## config.mk

```make
export PLATFORM = asap7
export DESIGN_NAME = mod3_serial_scheduler
export DESIGN_NICKNAME = d
export VERILOG_FILES = /design/src/rtl/mod3_pkg.sv /design/src/rtl/mod3_step.sv /design/src/rtl/mod3_serial_scheduler.sv
export SDC_FILE = /design/constraint.sdc
export NUM_CORES = 1
export LEC_CHECK = 0
export ABC_AREA = 1
export BUFFER_PORTS_ARGS = -buffer_cell BUFx2_ASAP7_75t_R
export CAP_MARGIN = 20
export CORE_AREA = 1.5 1.5 7.3 7.5
export CORNER = BC
export CTS_BUF_LIST = BUFx4_ASAP7_75t_R BUFx8_ASAP7_75t_R
export CTS_CLUSTER_SIZE = 24
export DETAILED_ROUTE_END_ITERATION = 8
export DIE_AREA = 0 0 8.8 9
export PLACE_DENSITY = 0.81
export SYNTH_ARGS = -nofsm -noshare
export SYNTH_HDL_FRONTEND = slang
export SYNTH_HIERARCHICAL = 1
export SYNTH_MINIMUM_KEEP_SIZE = 0
export SYNTH_SLANG_ARGS = --single-unit
export TNS_END_PERCENT = 30
```

## constraint.sdc

```tcl
# times in ps, capacitances in fF
create_clock -name clk -period 230 [get_ports clk]
set_input_delay 23 -clock clk [delete_from_list [all_inputs] [get_ports clk]]
set_output_delay 23 -clock clk [all_outputs]
set_load 1 [all_outputs]
```

## src/rtl/mod3_pkg.sv

```systemverilog
// Shared definitions for the serial mod-3 scheduler: FSM states, widths and
// the remainder recurrence r' = (2r + b) mod 3.
package mod3_pkg;

    typedef enum logic [1:0] {
        IDLE  = 2'd0,
        SHIFT = 2'd1,
        DONE  = 2'd2
    } state_t;

    localparam int REM_W = 2;
    localparam int N_REQ = 2;

    function automatic logic [REM_W-1:0] mod3_next(input logic [REM_W-1:0] r,
                                                   input logic b);
        logic [REM_W-1:0] nxt;
        nxt = 2'd0;
        case ({r, b})
            3'b00_0: nxt = 2'd0;
            3'b00_1: nxt = 2'd1;
            3'b01_0: nxt = 2'd2;
            3'b01_1: nxt = 2'd0;
            3'b10_0: nxt = 2'd1;
            3'b10_1: nxt = 2'd2;
            default: nxt = 2'd0;
        endcase
        return nxt;
    endfunction

endpackage

```

## src/rtl/mod3_step.sv

```systemverilog
// One-bit-per-cycle remainder stage: folds the next MSB into a running
// remainder modulo 3.
module mod3_step
    import mod3_pkg::*;
(
    input  logic             clk,
    input  logic             reset,
    input  logic             clear,
    input  logic             en,
    input  logic             bit_in,
    output logic [REM_W-1:0] rem
);

    always_ff @(posedge clk or negedge reset) begin
        if (!reset) begin
            rem <= '0;
        end else if (clear) begin
            rem <= '0;
        end else if (en) begin
            rem <= mod3_next(rem, bit_in);
        end
    end

endmodule

```

## src/rtl/mod3_serial_scheduler.sv

```systemverilog
// Two-requester round-robin scheduler feeding a bit-serial divisible-by-3 test.
// Optional output rem (final remainder) is enabled by defining MOD3_REMAINDER_EN.
module mod3_serial_scheduler
    import mod3_pkg::*;
#(
    parameter int WIDTH = 8
) (
    input  logic             clk,
    input  logic             reset,
    input  logic [N_REQ-1:0] req,
    input  logic [WIDTH-1:0] word0,
    input  logic [WIDTH-1:0] word1,
    output logic [N_REQ-1:0] ack,
    output logic             busy,
    output logic             done,
    output logic             done_id,
    output logic             is_mult
`ifdef MOD3_REMAINDER_EN
    ,
    output logic [REM_W-1:0] rem
`endif
);

    localparam int CNT_W = $clog2(WIDTH + 1);
    localparam logic [CNT_W-1:0] CNT_LOAD = CNT_W'(WIDTH);

    state_t           state;
    logic [WIDTH-1:0] shreg;
    logic [CNT_W-1:0] cnt;
    logic             last;
    logic             grant;
    logic             capture;
    logic [REM_W-1:0] r;

    // On a tie the requester not served last wins; a lone requester always wins.
    always_comb begin
        grant = 1'b0;
        if (req == 2'b11) begin
            grant = ~last;
        end else begin
            grant = ~req[0];
        end
    end

    assign capture = (state == IDLE) && (req != '0);

    always_ff @(posedge clk or negedge reset) begin
        if (!reset) begin
            state   <= IDLE;
            cnt     <= '0;
            last    <= 1'b1;
            ack     <= '0;
            busy    <= 1'b0;
            done    <= 1'b0;
            done_id <= 1'b0;
        end else begin
            ack     <= '0;
            done    <= 1'b0;
            done_id <= 1'b0;
            case (state)
                IDLE: begin
                    if (capture) begin
                        state <= SHIFT;
                        cnt   <= CNT_LOAD;
                        last  <= grant;
                        ack   <= grant ? 2'b10 : 2'b01;
                        busy  <= 1'b1;
                    end
                end
                SHIFT: begin
                    cnt <= cnt - 1'b1;
                    if (cnt == CNT_W'(1)) begin
                        state   <= DONE;
                        done    <= 1'b1;
                        done_id <= last;
                    end
                end
                DONE: begin
                    state <= IDLE;
                    busy  <= 1'b0;
                end
                default: begin
                    state <= IDLE;
                    busy  <= 1'b0;
                end
            endcase
        end
    end

    // Operand datapath carries no reset; it is reloaded on every capture.
    always_ff @(posedge clk) begin
        if (capture) begin
            shreg <= grant ? word1 : word0;
        end else if (state == SHIFT) begin
            shreg <= {shreg[WIDTH-2:0], 1'b0};
        end
    end

    mod3_step u_step (
        .clk    (clk),
        .reset  (reset),
        .clear  (capture),
        .en     (state == SHIFT),
        .bit_in (shreg[WIDTH-1]),
        .rem    (r)
    );

    assign is_mult = done && (r == '0);

`ifdef MOD3_REMAINDER_EN
    assign rem = done ? r : '0;
`endif

endmodule

```

# Word level (Yosys, flattened, before mapping)
# Cells that the tools add are included.
# totals
reg_bits	22
latchBits	0
mem_bits_rw	0
mem_bits_ro	0
input_bits	20
out_inout_bits	6
wordCells	56
n_memories	0
# op_classes
add_sub_neg	1
multipliers	0
div	0
order_cmp	0
n_eq_ne	9
shift	0
muxes	21
n_bitwise	3
n_reduce_logical	13
# op_table
operator	n
8-bit 2-to-1 mux	3
2-bit 2-to-1 mux	7
2-bit case mux with 2 select lines	2
4-bit case mux with 2 select lines	1
2-bit AND reduction	4
3-bit == test, second input constant	2
1-bit 2-to-1 mux	6
2-bit nonzero test	3
4-bit by 1-bit == test with 1-bit output, second input constant	1
2-bit zero test	2
4-bit 2-to-1 mux	1
2-bit != test, second input constant	2
2-bit OR reduction	2
4-bit by 1-bit subtractor with 4-bit output, second input constant	1
3-bit by 1-bit == test with 1-bit output, second input constant	1
3-bit by 2-bit == test with 1-bit output, second input constant	1
1-bit inverter	3
2-bit by 1-bit == test with 1-bit output, second input constant	1
2-bit == test, second input constant	1
1-bit logical AND	2
1-bit case mux with 2 select lines	1

# Depth between registers and ports, before layout
# Gate-level depths: netlist (run 1).
# logic_depth
depth_word	5
mapped_depth	8
ltp_nobuf	7

# Cells and area by module
# The synthesis (run 1) kept the hierarchy.
# by_module_without_submodules
mod	instances	cells_per_inst	area_per_inst_um2	seq_area_each_um2
mod3_serial_scheduler	1	120	16.125	6.882
mod3_step	1	20	2.318	0.758

# Worst setup path after synthesis (run 1)
# Ideal clock, no wire load.
# synth_path
path_type	register to register
from	register state[1]
to	register u_step.rem[1]
setup_time_ps	14.9
t_arrival_ps	162.6
required_time_ps	215.1
slack_ps	52.5
stages_incl_launch_ff	9
path_buffers	1
cell_sequence	DFFASRHQNx1 -> NAND2x2 -> NOR2x2 -> BUFx12f -> INVx3 -> NAND2x1 -> NOR2x1 -> NOR2x1 -> NOR2x1
# synth_via
elab_chain_cells	3
word_cells_on_any_way	5
classes_between	eq/ne: 1; mux: 1; reduce/logical: 3
# synth_lines
element	line	source
start: declaration	mod3_serial_scheduler.sv:27	state_t state;
start signal: assignment	mod3_serial_scheduler.sv:49	state <= IDLE;
start signal: assignment	mod3_serial_scheduler.sv:63	state <= SHIFT;
start signal: assignment	mod3_serial_scheduler.sv:73	state <= DONE;
2-bit zero test (*)	mod3_serial_scheduler.sv:45	assign capture = (state == IDLE) && (req != '0);
1-bit logical AND (*)	mod3_serial_scheduler.sv:45	
named net capture	mod3_serial_scheduler.sv:32	logic capture;
2-bit 2-to-1 mux or 2-bit nonzero test (tied branches)	--	
end signal: assignment	mod3_step.sv:20	rem <= mod3_next(rem, bit_in);
end: declaration	mod3_step.sv:11	output logic [REM_W-1:0] rem
# Mark *: on every way through the listed nets, which the timed path passes. The rest lies on a longest branch.
# A chain may end at the register's enable or synchronous reset.

# Worst setup path after layout (run 1)
# layout_path
from	register state[1]
to	register shreg[0]
# layout_via
elab_chain_cells	3
word_cells_on_any_way	5
classes_between	eq/ne: 1; mux: 1; reduce/logical: 3
# layout_lines
element	line	source
2-bit zero test	mod3_serial_scheduler.sv:45	
1-bit logical AND	mod3_serial_scheduler.sv:45	
8-bit 2-to-1 mux or 2-bit nonzero test (tied branches)	--	
end signal: assignment	mod3_serial_scheduler.sv:93	shreg <= grant ? word1 : word0;
end signal: assignment	mod3_serial_scheduler.sv:95	shreg <= {shreg[WIDTH-2:0], 1'b0};
end: declaration	mod3_serial_scheduler.sv:28	logic [WIDTH-1:0] shreg;
# Parallel ways exist; a longest one is shown, timed or not.

==> results.yml, run 1 <==
outcome:
  outcome: "finished, final reports clean"
detailed_routing:
  drt_pass1_iterations: 3
  vias: 1279
  routed_wl_um: 325
  wl_per_cell_um: 1.38
  vias_per_cell: 5.42
  drcViolationCount: 0
  ant_nets: 0
  drtIter0Drc: 23
sta:
  max-slew-margin-rel_pct: 73.3
  fin_worst_skew_ps: 1.69
  hold_violations: 0
  report.final.slew_viol_count: 0
  fin_crit_sh_pct: 82.5
  fin_setup_tns_ps: 0
  rsz0062_at_grt: "no"
  setup_viol: 0
  fin_hold_ws_ps: 5.81
  max_freq_mhz: 5270
  worst_pin_slew_ps: 85.5
  final.min_clock_period_ps: 190
setup_path:
  cp_max_fo: 16
  arrival_ps: 229
  critPathRequiredTime_ps: 270
  path_class: "flip-flop to flip-flop"
  cp-start-kind: "flip-flop"
  crit_path_end_kind: "flip-flop"
  path_common_cell: "NAND2x2"
  max_stage_delay_ps: 56
  cpMaxStageDelayCell: "DFFASRHQNx1"
  cp_cell_sequence: "NAND2x2, NOR2x2, NAND2x2, INVx6, NAND2x1, AOI21x1, BUFx2"
layout:
  nets: 215
  regArea_um2: 7.64
  final_util_pct: 70.8
  fill_cells: 179
  n_antenna_cell: 0
  final_common_cell: "BUFx2"
  final_cell_mix: "BUFx2 (38), INVx1 (24), AOI21x1 (19)"
  area_delta_synth_final_pct: 25.8
  multi_input_area_um2: 8.98
  drive_above_1_share_pct: 32.5
pwr:
  total_leakage_power_nw: 11.3
  peakVddDrop_mv: 17.9
  powerDensity_nw_per_um2: 34900
  finalPower_w: 0.000809
clock_network:
  cts.sinks: 22
  hold_buffers: 12
  h-tree-depth: 1
  post-cts-setup-buffer-count: 0
  ctsRootBufferMaster: "BUFx4"
  insertion_delay_ps: 39
  numCtsBuffers: 3
  tritoncts: "built"
  ctsResizeCount: 0
  ctsLongestPathBuffers: 2
  path_clk_slew_ps: 18
global_routing:
  grt_max_degree: 17
  grt_util_all_layers_pct: 5.43
  grt_pass1_wl_um: 552
  grt_pass1_vias: 1270
  gr-total-overflow: 0
synthesis:
  yosysTopAreaCellShare_pct: 28.8
  synth.distinct_cells: 23
  ys_warn_count: 33
  ys_top_cells_by_area: "DFFASRHQNx1 (29%), DFFHQNx1 (13%), AOI21x1 (12%), NOR2x1 (8.5%), NAND2x1 (6.6%)"
  ys_dominant_reg_cell: "DFFASRHQNx1"
  synth_cells: 140
  synth_seq_cells: 22
  synthesis.area_um2: 18.4
  synth.largest_area_cell: "DFFASRHQNx1"
  yosysSeqAreaShare_pct: 41.4
  async_flop_share_pct: 63.6
  synth_area_per_cell_um2: 0.132
die:
  die_area_um2: 79.2
  start_util_pct: 56.3
  die_w_um: 8.80
  num_rows: 21
  io_pins: 26
  core-area_um2: 32.8
  fp.dieH_um: 9
placed_design:
  gp_congestion: 0.477
  io_buffers: 25
  dp_hpwl_um: 255
flow_run:
  drv_cap: 0
worst_hold_path:
  hp-class: "primary input to asynchronous set/reset pin"
## synthesized netlist by cell type, types with 4 or more instances
cell type	n
INVx1	24
AOI21x1	19
NOR2x1	18
DFFASRHQNx1	14
NAND2x1	14
AND2x2	10
DFFHQNx1	8
NOR3x1	6
AO21x1	5
OAI21x1	4
## sequential cells by signal (all words and copies together) (netlist names), 2 cells and up
register	count
cnt	4
u_step/rem	2
ack	2
shreg	8
state	2
## power by group
group           total, W  internal, W  switching, W  leakage, nW
Clock          0.0000866    0.0000417     0.0000449        0.304
Combinational   0.000430     0.000182      0.000249         8.26
Sequential      0.000292     0.000240     0.0000515         2.77
## final timing paths
check / from / to / slack, ps / depth (start not counted)
worst min register to register: cnt[2] / cnt[2] / 42 / 1
worst max register to register: state[1] / shreg[0] / 40 / 7
worst max-delay path: state[1] / shreg[0] / 40 / 7
min in group clk: word1[3] / shreg[3] / 8 / 5
max in group asynchronous: reset / ack[0] / 185 / 5
worst min-delay path: reset / last / 6 / 4
## critical path, delay by kind of cell, from the launching register on
family / cells / cell delay, ps
and+or+nand+nor: 4 / 91
buffers and inverters: 2 / 26
AOI/OAI and AO/OA: 1 / 8
DFF: 1 / 56
## cell type report
class | count | share of cell area [%]
tie | 14 | 2.64
tap | 42 | 5.28
clock buffer | 4 | 1.76
multi-input combinational | 86 | 38.7
timing repair buffer | 40 | 12.7
inverter | 28 | 5.97
sequential | 22 | 32.9
## per-layer routing
metal | part of all wire (%) | global-route usage, % | routed length [µm]
M2 | 36 | 10.6 | 116
M3 | 51 | 11.8 | 166
M4 | 8.3 | 1.96 | 27
M5 | 4.3 | 2.13 | 14
M6 | 0 | 0 | 0
M7 | 0 | 0 | 0
## logic make-up (layout without fill, tap and decap cells)
logic type / Yosys count / count (layout) / synth area share [%]
other: 2 / 14 / 0.474
AOI/OAI and AO/OA: 29 / 29 / 17.6
and+or+nand+nor: 56 / 56 / 30.2
xor gates and xnor gates: 1 / 1 / 0.870
DFF: 22 / 22 / 41.4
buffers and inverters: 30 / 72 / 9.41
## through the flow
stage | instance area [µm²] | setup slack [ps] | instances
floorplan | 19.0 | 52.5 | 152
global placement | 21.8 | 52.5 | 219
detailed placement | 21.8 | 48.9 | 219
CTS | 23.1 | 43.1 | 235
global route | 23.2 | 33.9 | 236
finish | 23.2 | 40.3 | 236
No activity file was read; power rests on OpenSTA's default activity.
==> inputs of run 2 (changes only) <==
CORE_AREA = 1.5 1.5 7.6 7.8   (was 1.5 1.5 7.3 7.5)
DIE_AREA = 0 0 9.1 9.3   (was 0 0 8.8 9)
PLACE_DENSITY = 0.77   (was 0.81)
clock period = 161 ps   (was 230 ps; I/O delays follow)
==> run 2 against run 1 <==
  * Critical path type unchanged
  * Register-to-register slack got worse by 38 ps
  * Hold slack lost 4.9 ps
  * Critical endpoint is now u_step/rem[1]
  * Fmax increased by 19%
  * Via count is 1.2% higher
  * Count of clock-buffer cells in the layout shrank 1
==> results.yml, run 2 (synthesis results as in run 1) <==
layout:
  regMostFlops: "shreg"
  largestRegisters: "shreg: 8 flops, cnt: 4 flops"
  nets: 223
  n_antenna_cell: 0
  fill_cells: 196
  area_delta_synth_final_pct: 31.7
  multi_input_area_um2: 9.04
  final_util_pct: 67.6
  final_common_cell: "BUFx2"
  largest_reg_flops: 8
  drive_above_1_share_pct: 36.1
  regArea_um2: 7.64
  final_cell_mix: "BUFx2 (36), INVx1 (23), AOI21x1 (19)"
  final_cell_area_um2: 24.3
setup_path:
  arrival_ps: 186
  cp_max_fo: 8
  path_class: "flip-flop to flip-flop"
  critPathRequiredTime_ps: 188
  cp-start-kind: "flip-flop"
  crit_path_end_kind: "flip-flop"
detailed_routing:
  dr_wl_m4_um: 31
  drcViolationCount: 0
  routed.top_layer: "M5"
  drt_pass1_iterations: 2
  routed_wl_um: 333
  wl_m3_um: 171
  drtIter0Drc: 15
  ant_nets: 0
  wl_per_cell_um: 1.35
  wl_m2_um: 111
  vias: 1294
  vias_per_cell: 5.26
sta:
  fin_worst_skew_ps: 1.97
  report.final.slew_viol_count: 0
  rsz0062_at_grt: "yes"
  final.min_clock_period_ps: 159
  setup_ws_ps: 1.94
  max_freq_mhz: 6290
  setup_viol: 0
  max-slew-margin-rel_pct: 82.3
  fin_crit_sh_pct: 98.8
  hold_violations: 0
  worst_pin_slew_ps: 56.5
die:
  die_area_um2: 84.6
  fp.dieH_um: 9.30
  die_w_um: 9.10
  io_pins: 26
  num_rows: 22
  start_util_pct: 51.3
  core-area_um2: 35.9
clock_network:
  numCtsBuffers: 3
  tritoncts: "built"
  ctsRootBufferMaster: "BUFx4"
  h-tree-depth: 1
  cts.sinks: 22
  ctsLongestPathBuffers: 2
  path_clk_slew_ps: 19
  insertion_delay_ps: 40
pwr:
  p_sw_w: 0.000519
  sw_frac_of_total_pct: 42.3
  p_comb_share_pct: 56.4
  total_leakage_power_nw: 12.4
  power.share.clock_pct: 9.4
  internal_power_w: 0.000708
  powerDensity_nw_per_um2: 50500
  seqPwrFrac_pct: 34.2
  peakVddDrop_mv: 13.6
placed_design:
  place_ws_ps: 1.53
  dp_hpwl_um: 266
  gp_congestion: 0.474
  placed_area_um2: 22.6
  io_buffers: 25
global_routing:
  grt_pass1_vias: 1359
  grt_util_all_layers_pct: 5.11
  gr-total-overflow: 0
  grt_pass1_wl_um: 558
  grt_max_degree: 15
outcome:
  outcome: "finished, final reports clean"
worst_hold_path:
  hp-class: "primary input to flip-flop"
flow_run:
  drv_cap: 0
run 2: critical path, stage by stage, from the launching register on:
cell         delay (ps)
DFFASRHQNx1          58
NAND2x2              18
NOR2x2               13
BUFx6f               19
INVx5                 7
NAND2x2               5
NOR2x1               10
NOR2x1                9
NOR2x1                8
run 2: layout make-up:
cell class                 instances  area share, %
sequential                        22           31.5
inverter                          28           5.88
clock buffer                       3           1.26
tie                               14           2.52
multi-input combinational         86           37.2
clock inverter                     1          0.300
timing repair buffer              48           16.1
tap                               44           5.28
run 2: path summary, 6_finish.rpt:
kind / startpoint / to / slack, ps / cells past startpoint
min in group asynchronous: reset / ack[1] / 1 / 3
worst min-delay path: req[0] / ack[0] / 0.9 / 3
worst max register to register: state[1] / u_step/rem[1] / 2 / 8
worst max-delay path: state[1] / u_step/rem[1] / 2 / 8
max in group asynchronous: reset / last / 135 / 3
worst min register to register: cnt[2] / cnt[2] / 42 / 1
run 2: through the flow:
step	hold WS [ps]	power (W)	instances	TNS [ps]
after floorplan	-9.69	0.000971	152	-63.1
after global placement	20.7	0.00107	227	0
after detailed placement	20.8	0.00108	227	0
after CTS	1.18	0.00121	243	0
after global routing	1.64	0.00127	246	-3.58
final	0.883	0.00123	246	0
run 2: repair_timing:
action | CTS | global route
hold endpoints to repair | 22 | 0
setup endpoints to repair | 1 | 6
setup buffers | 1 | 3
resized for setup | 0 | 3
pin swaps | 1 | 2
hold buffers | 11 | 0
run 2: layer usage:
layer  vias to the layer above  GRT usage (%)
M1                         537              -
M2                         682           10.0
M3                          57           10.9
M4                          18           1.80
M5                           0           2.07
M6                           0              0
M7                           -              0
run 2: power groups by stage:
stage	Combinational [W]	Clock, W	Sequential, W
2_1_floorplan	0.000553	0	0.000418
3_3_place_gp	0.000645	0	0.000423
3_5_place_dp	0.000655	0	0.000425
4_1_cts	0.000672	0.000117	0.000419
5_1_grt	0.000724	0.000121	0.000425
6_report	0.000692	0.000116	0.000419
==> inputs of run 3 (changes only) <==
CORE_AREA = 1.5 1.5 8.9 9.1   (was 1.5 1.5 7.6 7.8)
CTS_CLUSTER_DIAMETER = 10   (was default)
DIE_AREA = 0 0 10.4 10.6   (was 0 0 9.1 9.3)
PLACE_DENSITY = default   (was 0.77)
==> run 3 against run 2 <==
  * Hold slack worse by 0.090 ps
  * Final cell count is 4.5% higher
  * Wire length is 2.7% lower
  * Sequential power hardly changed
  * Flip-flop and latch count stayed put
  * Design area is 1.1% higher
  * First-iteration DRC count is 67% higher
  * Combinational power is 1% lower
  * Fmax hardly changed
  * Sequential share of layout area is 0.34 points lower
  * Die area is 30% higher
  * Critical path depth stayed put
  * Largest cell class unchanged
==> results.yml, run 3 (synthesis results as in run 1) <==
detailed_routing:
  drcViolationCount: 0
  drt_pass1_iterations: 2
  routed_wl_um: 324
  vias_per_cell: 4.86
  ant_nets: 0
  vias: 1250
  wl_per_cell_um: 1.26
  drtIter0Drc: 25
sta:
  max_freq_mhz: 6280
  final.min_clock_period_ps: 159
  worst_pin_slew_ps: 60.2
  fin_setup_tns_ps: 0
  max-slew-margin-rel_pct: 81.2
  fin_crit_sh_pct: 98.9
  fin_hold_ws_ps: 0.793
  setup_viol: 0
  report.final.slew_viol_count: 0
  rsz0062_at_grt: "yes"
  fin_worst_skew_ps: 1.73
  hold_violations: 0
pwr:
  total_leakage_power_nw: 12.4
  finalPower_w: 0.00122
  p_comb_share_pct: 56.0
  seqPwrFrac_pct: 34.2
  p_sw_w: 0.000512
  sw_frac_of_total_pct: 42.0
  powerDensity_nw_per_um2: 49600
  power.share.clock_pct: 9.8
  internal_power_w: 0.000707
  peakVddDrop_mv: 8.39
die:
  core-area_um2: 53.5
  num_rows: 27
  die_area_um2: 110
  start_util_pct: 34.5
  die_w_um: 10.4
  io_pins: 26
  fp.dieH_um: 10.6
global_routing:
  grt_pass1_vias: 1293
  grt_max_degree: 15
  grt_pass1_wl_um: 556
  grt_util_all_layers_pct: 3.86
  gr-total-overflow: 0
outcome:
  outcome: "finished, final reports clean"
setup_path:
  critPathBufInv: 2
  cp-start-kind: "flip-flop"
  arrival_ps: 187
  crit_path_end_kind: "flip-flop"
  path_class: "flip-flop to flip-flop"
  cp.depth: 8
  path_common_cell: "NOR2x1"
  r2r_cells: 8
  max_stage_delay_ps: 58
  cp_cell_sequence: "NAND2x2, NOR2x2, BUFx6f, INVx5, NAND2x2, NOR2x1, NOR2x1, NOR2x1"
  cpMaxStageDelayCell: "DFFASRHQNx1"
  cp_top_family: "simple AND/OR/NAND/NOR gates"
  setup.worst_path.start: "state[1]"
  reg2reg_from: "state[1]"
  critPathRequiredTime_ps: 189
  cp_max_fo: 8
layout:
  final_cell_mix: "BUFx2 (35), INVx1 (24), AOI21x1 (19)"
  area_delta_synth_final_pct: 33.1
  regMostFlops: "shreg"
  n_antenna_cell: 0
  final_common_cell: "BUFx2"
  fill_cells: 289
  drive_above_1_share_pct: 36.0
  largest_reg_flops: 8
  nets: 224
  largestRegisters: "shreg: 8 flops, cnt: 4 flops"
  final_cell_area_um2: 24.6
worst_hold_path:
  hold_depth: 5
  hp-start: "word1[3]"
  hp-class: "primary input to flip-flop"
placed_design:
  gp_congestion: 0.507
  placed_area_um2: 23.1
  dp_hpwl_um: 268
  io_buffers: 25
clock_network:
  h-tree-depth: 1
  numCtsBuffers: 3
  insertion_delay_ps: 40
  ctsRootBufferMaster: "BUFx4"
  ctsLongestPathBuffers: 2
  path_clk_slew_ps: 19
  tritoncts: "built"
  cts.sinks: 22
flow_run:
  drv_cap: 0
run 3: cell count changes in the layout (fill, tap and decap cells not counted), sizes merged:
cell,before,now
BUF,51,52
run 3: per-stage QoR:
| stage | worst slack [ps] | util, % | instances |
|---|---|---|---|
| after floorplan | -13.5 | - | 152 |
| after global placement | 5.50 | 43.1 | 239 |
| after detailed placement | 0.652 | 43.1 | 239 |
| after CTS | 0.506 | 45.8 | 257 |
| after global routing | -2.28 | 45.9 | 257 |
| final | 1.83 | 45.9 | 257 |
run 3: per-layer routing:
metal	track usage (%)	wire length [µm]
M5	1.33	8
M3	7.64	152
M4	1.84	29
M2	8.00	134
M7	0	0
M6	0	0
run 3: path summary, 6_finish.rpt:
kind                            endpoint  slack (ps)
max                        u_step/rem[1]           2
min reg2reg                       cnt[2]          42
max reg2reg                u_step/rem[1]           2
min                             shreg[3]         0.8
min in group asynchronous         cnt[3]           1
max in group asynchronous           last         134
run 3: cell type report:
class	count	area (µm²)	area share [%]
inverter	28	1.41	5.76
clock buffer	3	0.306	1.25
sequential	22	7.64	31.1
tie	14	0.612	2.49
timing repair buffer	49	3.89	15.9
clock inverter	1	0.0729	0.297
tap	54	1.57	6.41
multi-input combinational	86	9.04	36.8
run 3: power groups by stage:
stage	Combinational [W]	Sequential, W	Clock (W)
CTS	0.000688	0.000417	0.000120
global route	0.000721	0.000423	0.000126
global placement	0.000660	0.000422	0
floorplan	0.000553	0.000418	0
finish	0.000682	0.000417	0.000119
detailed placement	0.000664	0.000425	0
run 3: tightest hold or removal path: stages:
cell     delay, ps
BUFx2           10
INVx1            5
NOR2x1           7
NOR2x1           8
AOI21x1          7
run 3: repair_timing:
action,in CTS,in global routing
pin swaps,2,1
hold endpoints to repair,22,0
endpoints found under the setup margin,1,2
setup buffers,3,0
hold buffers,11,0
cloned,0,0
resized for setup,0,1
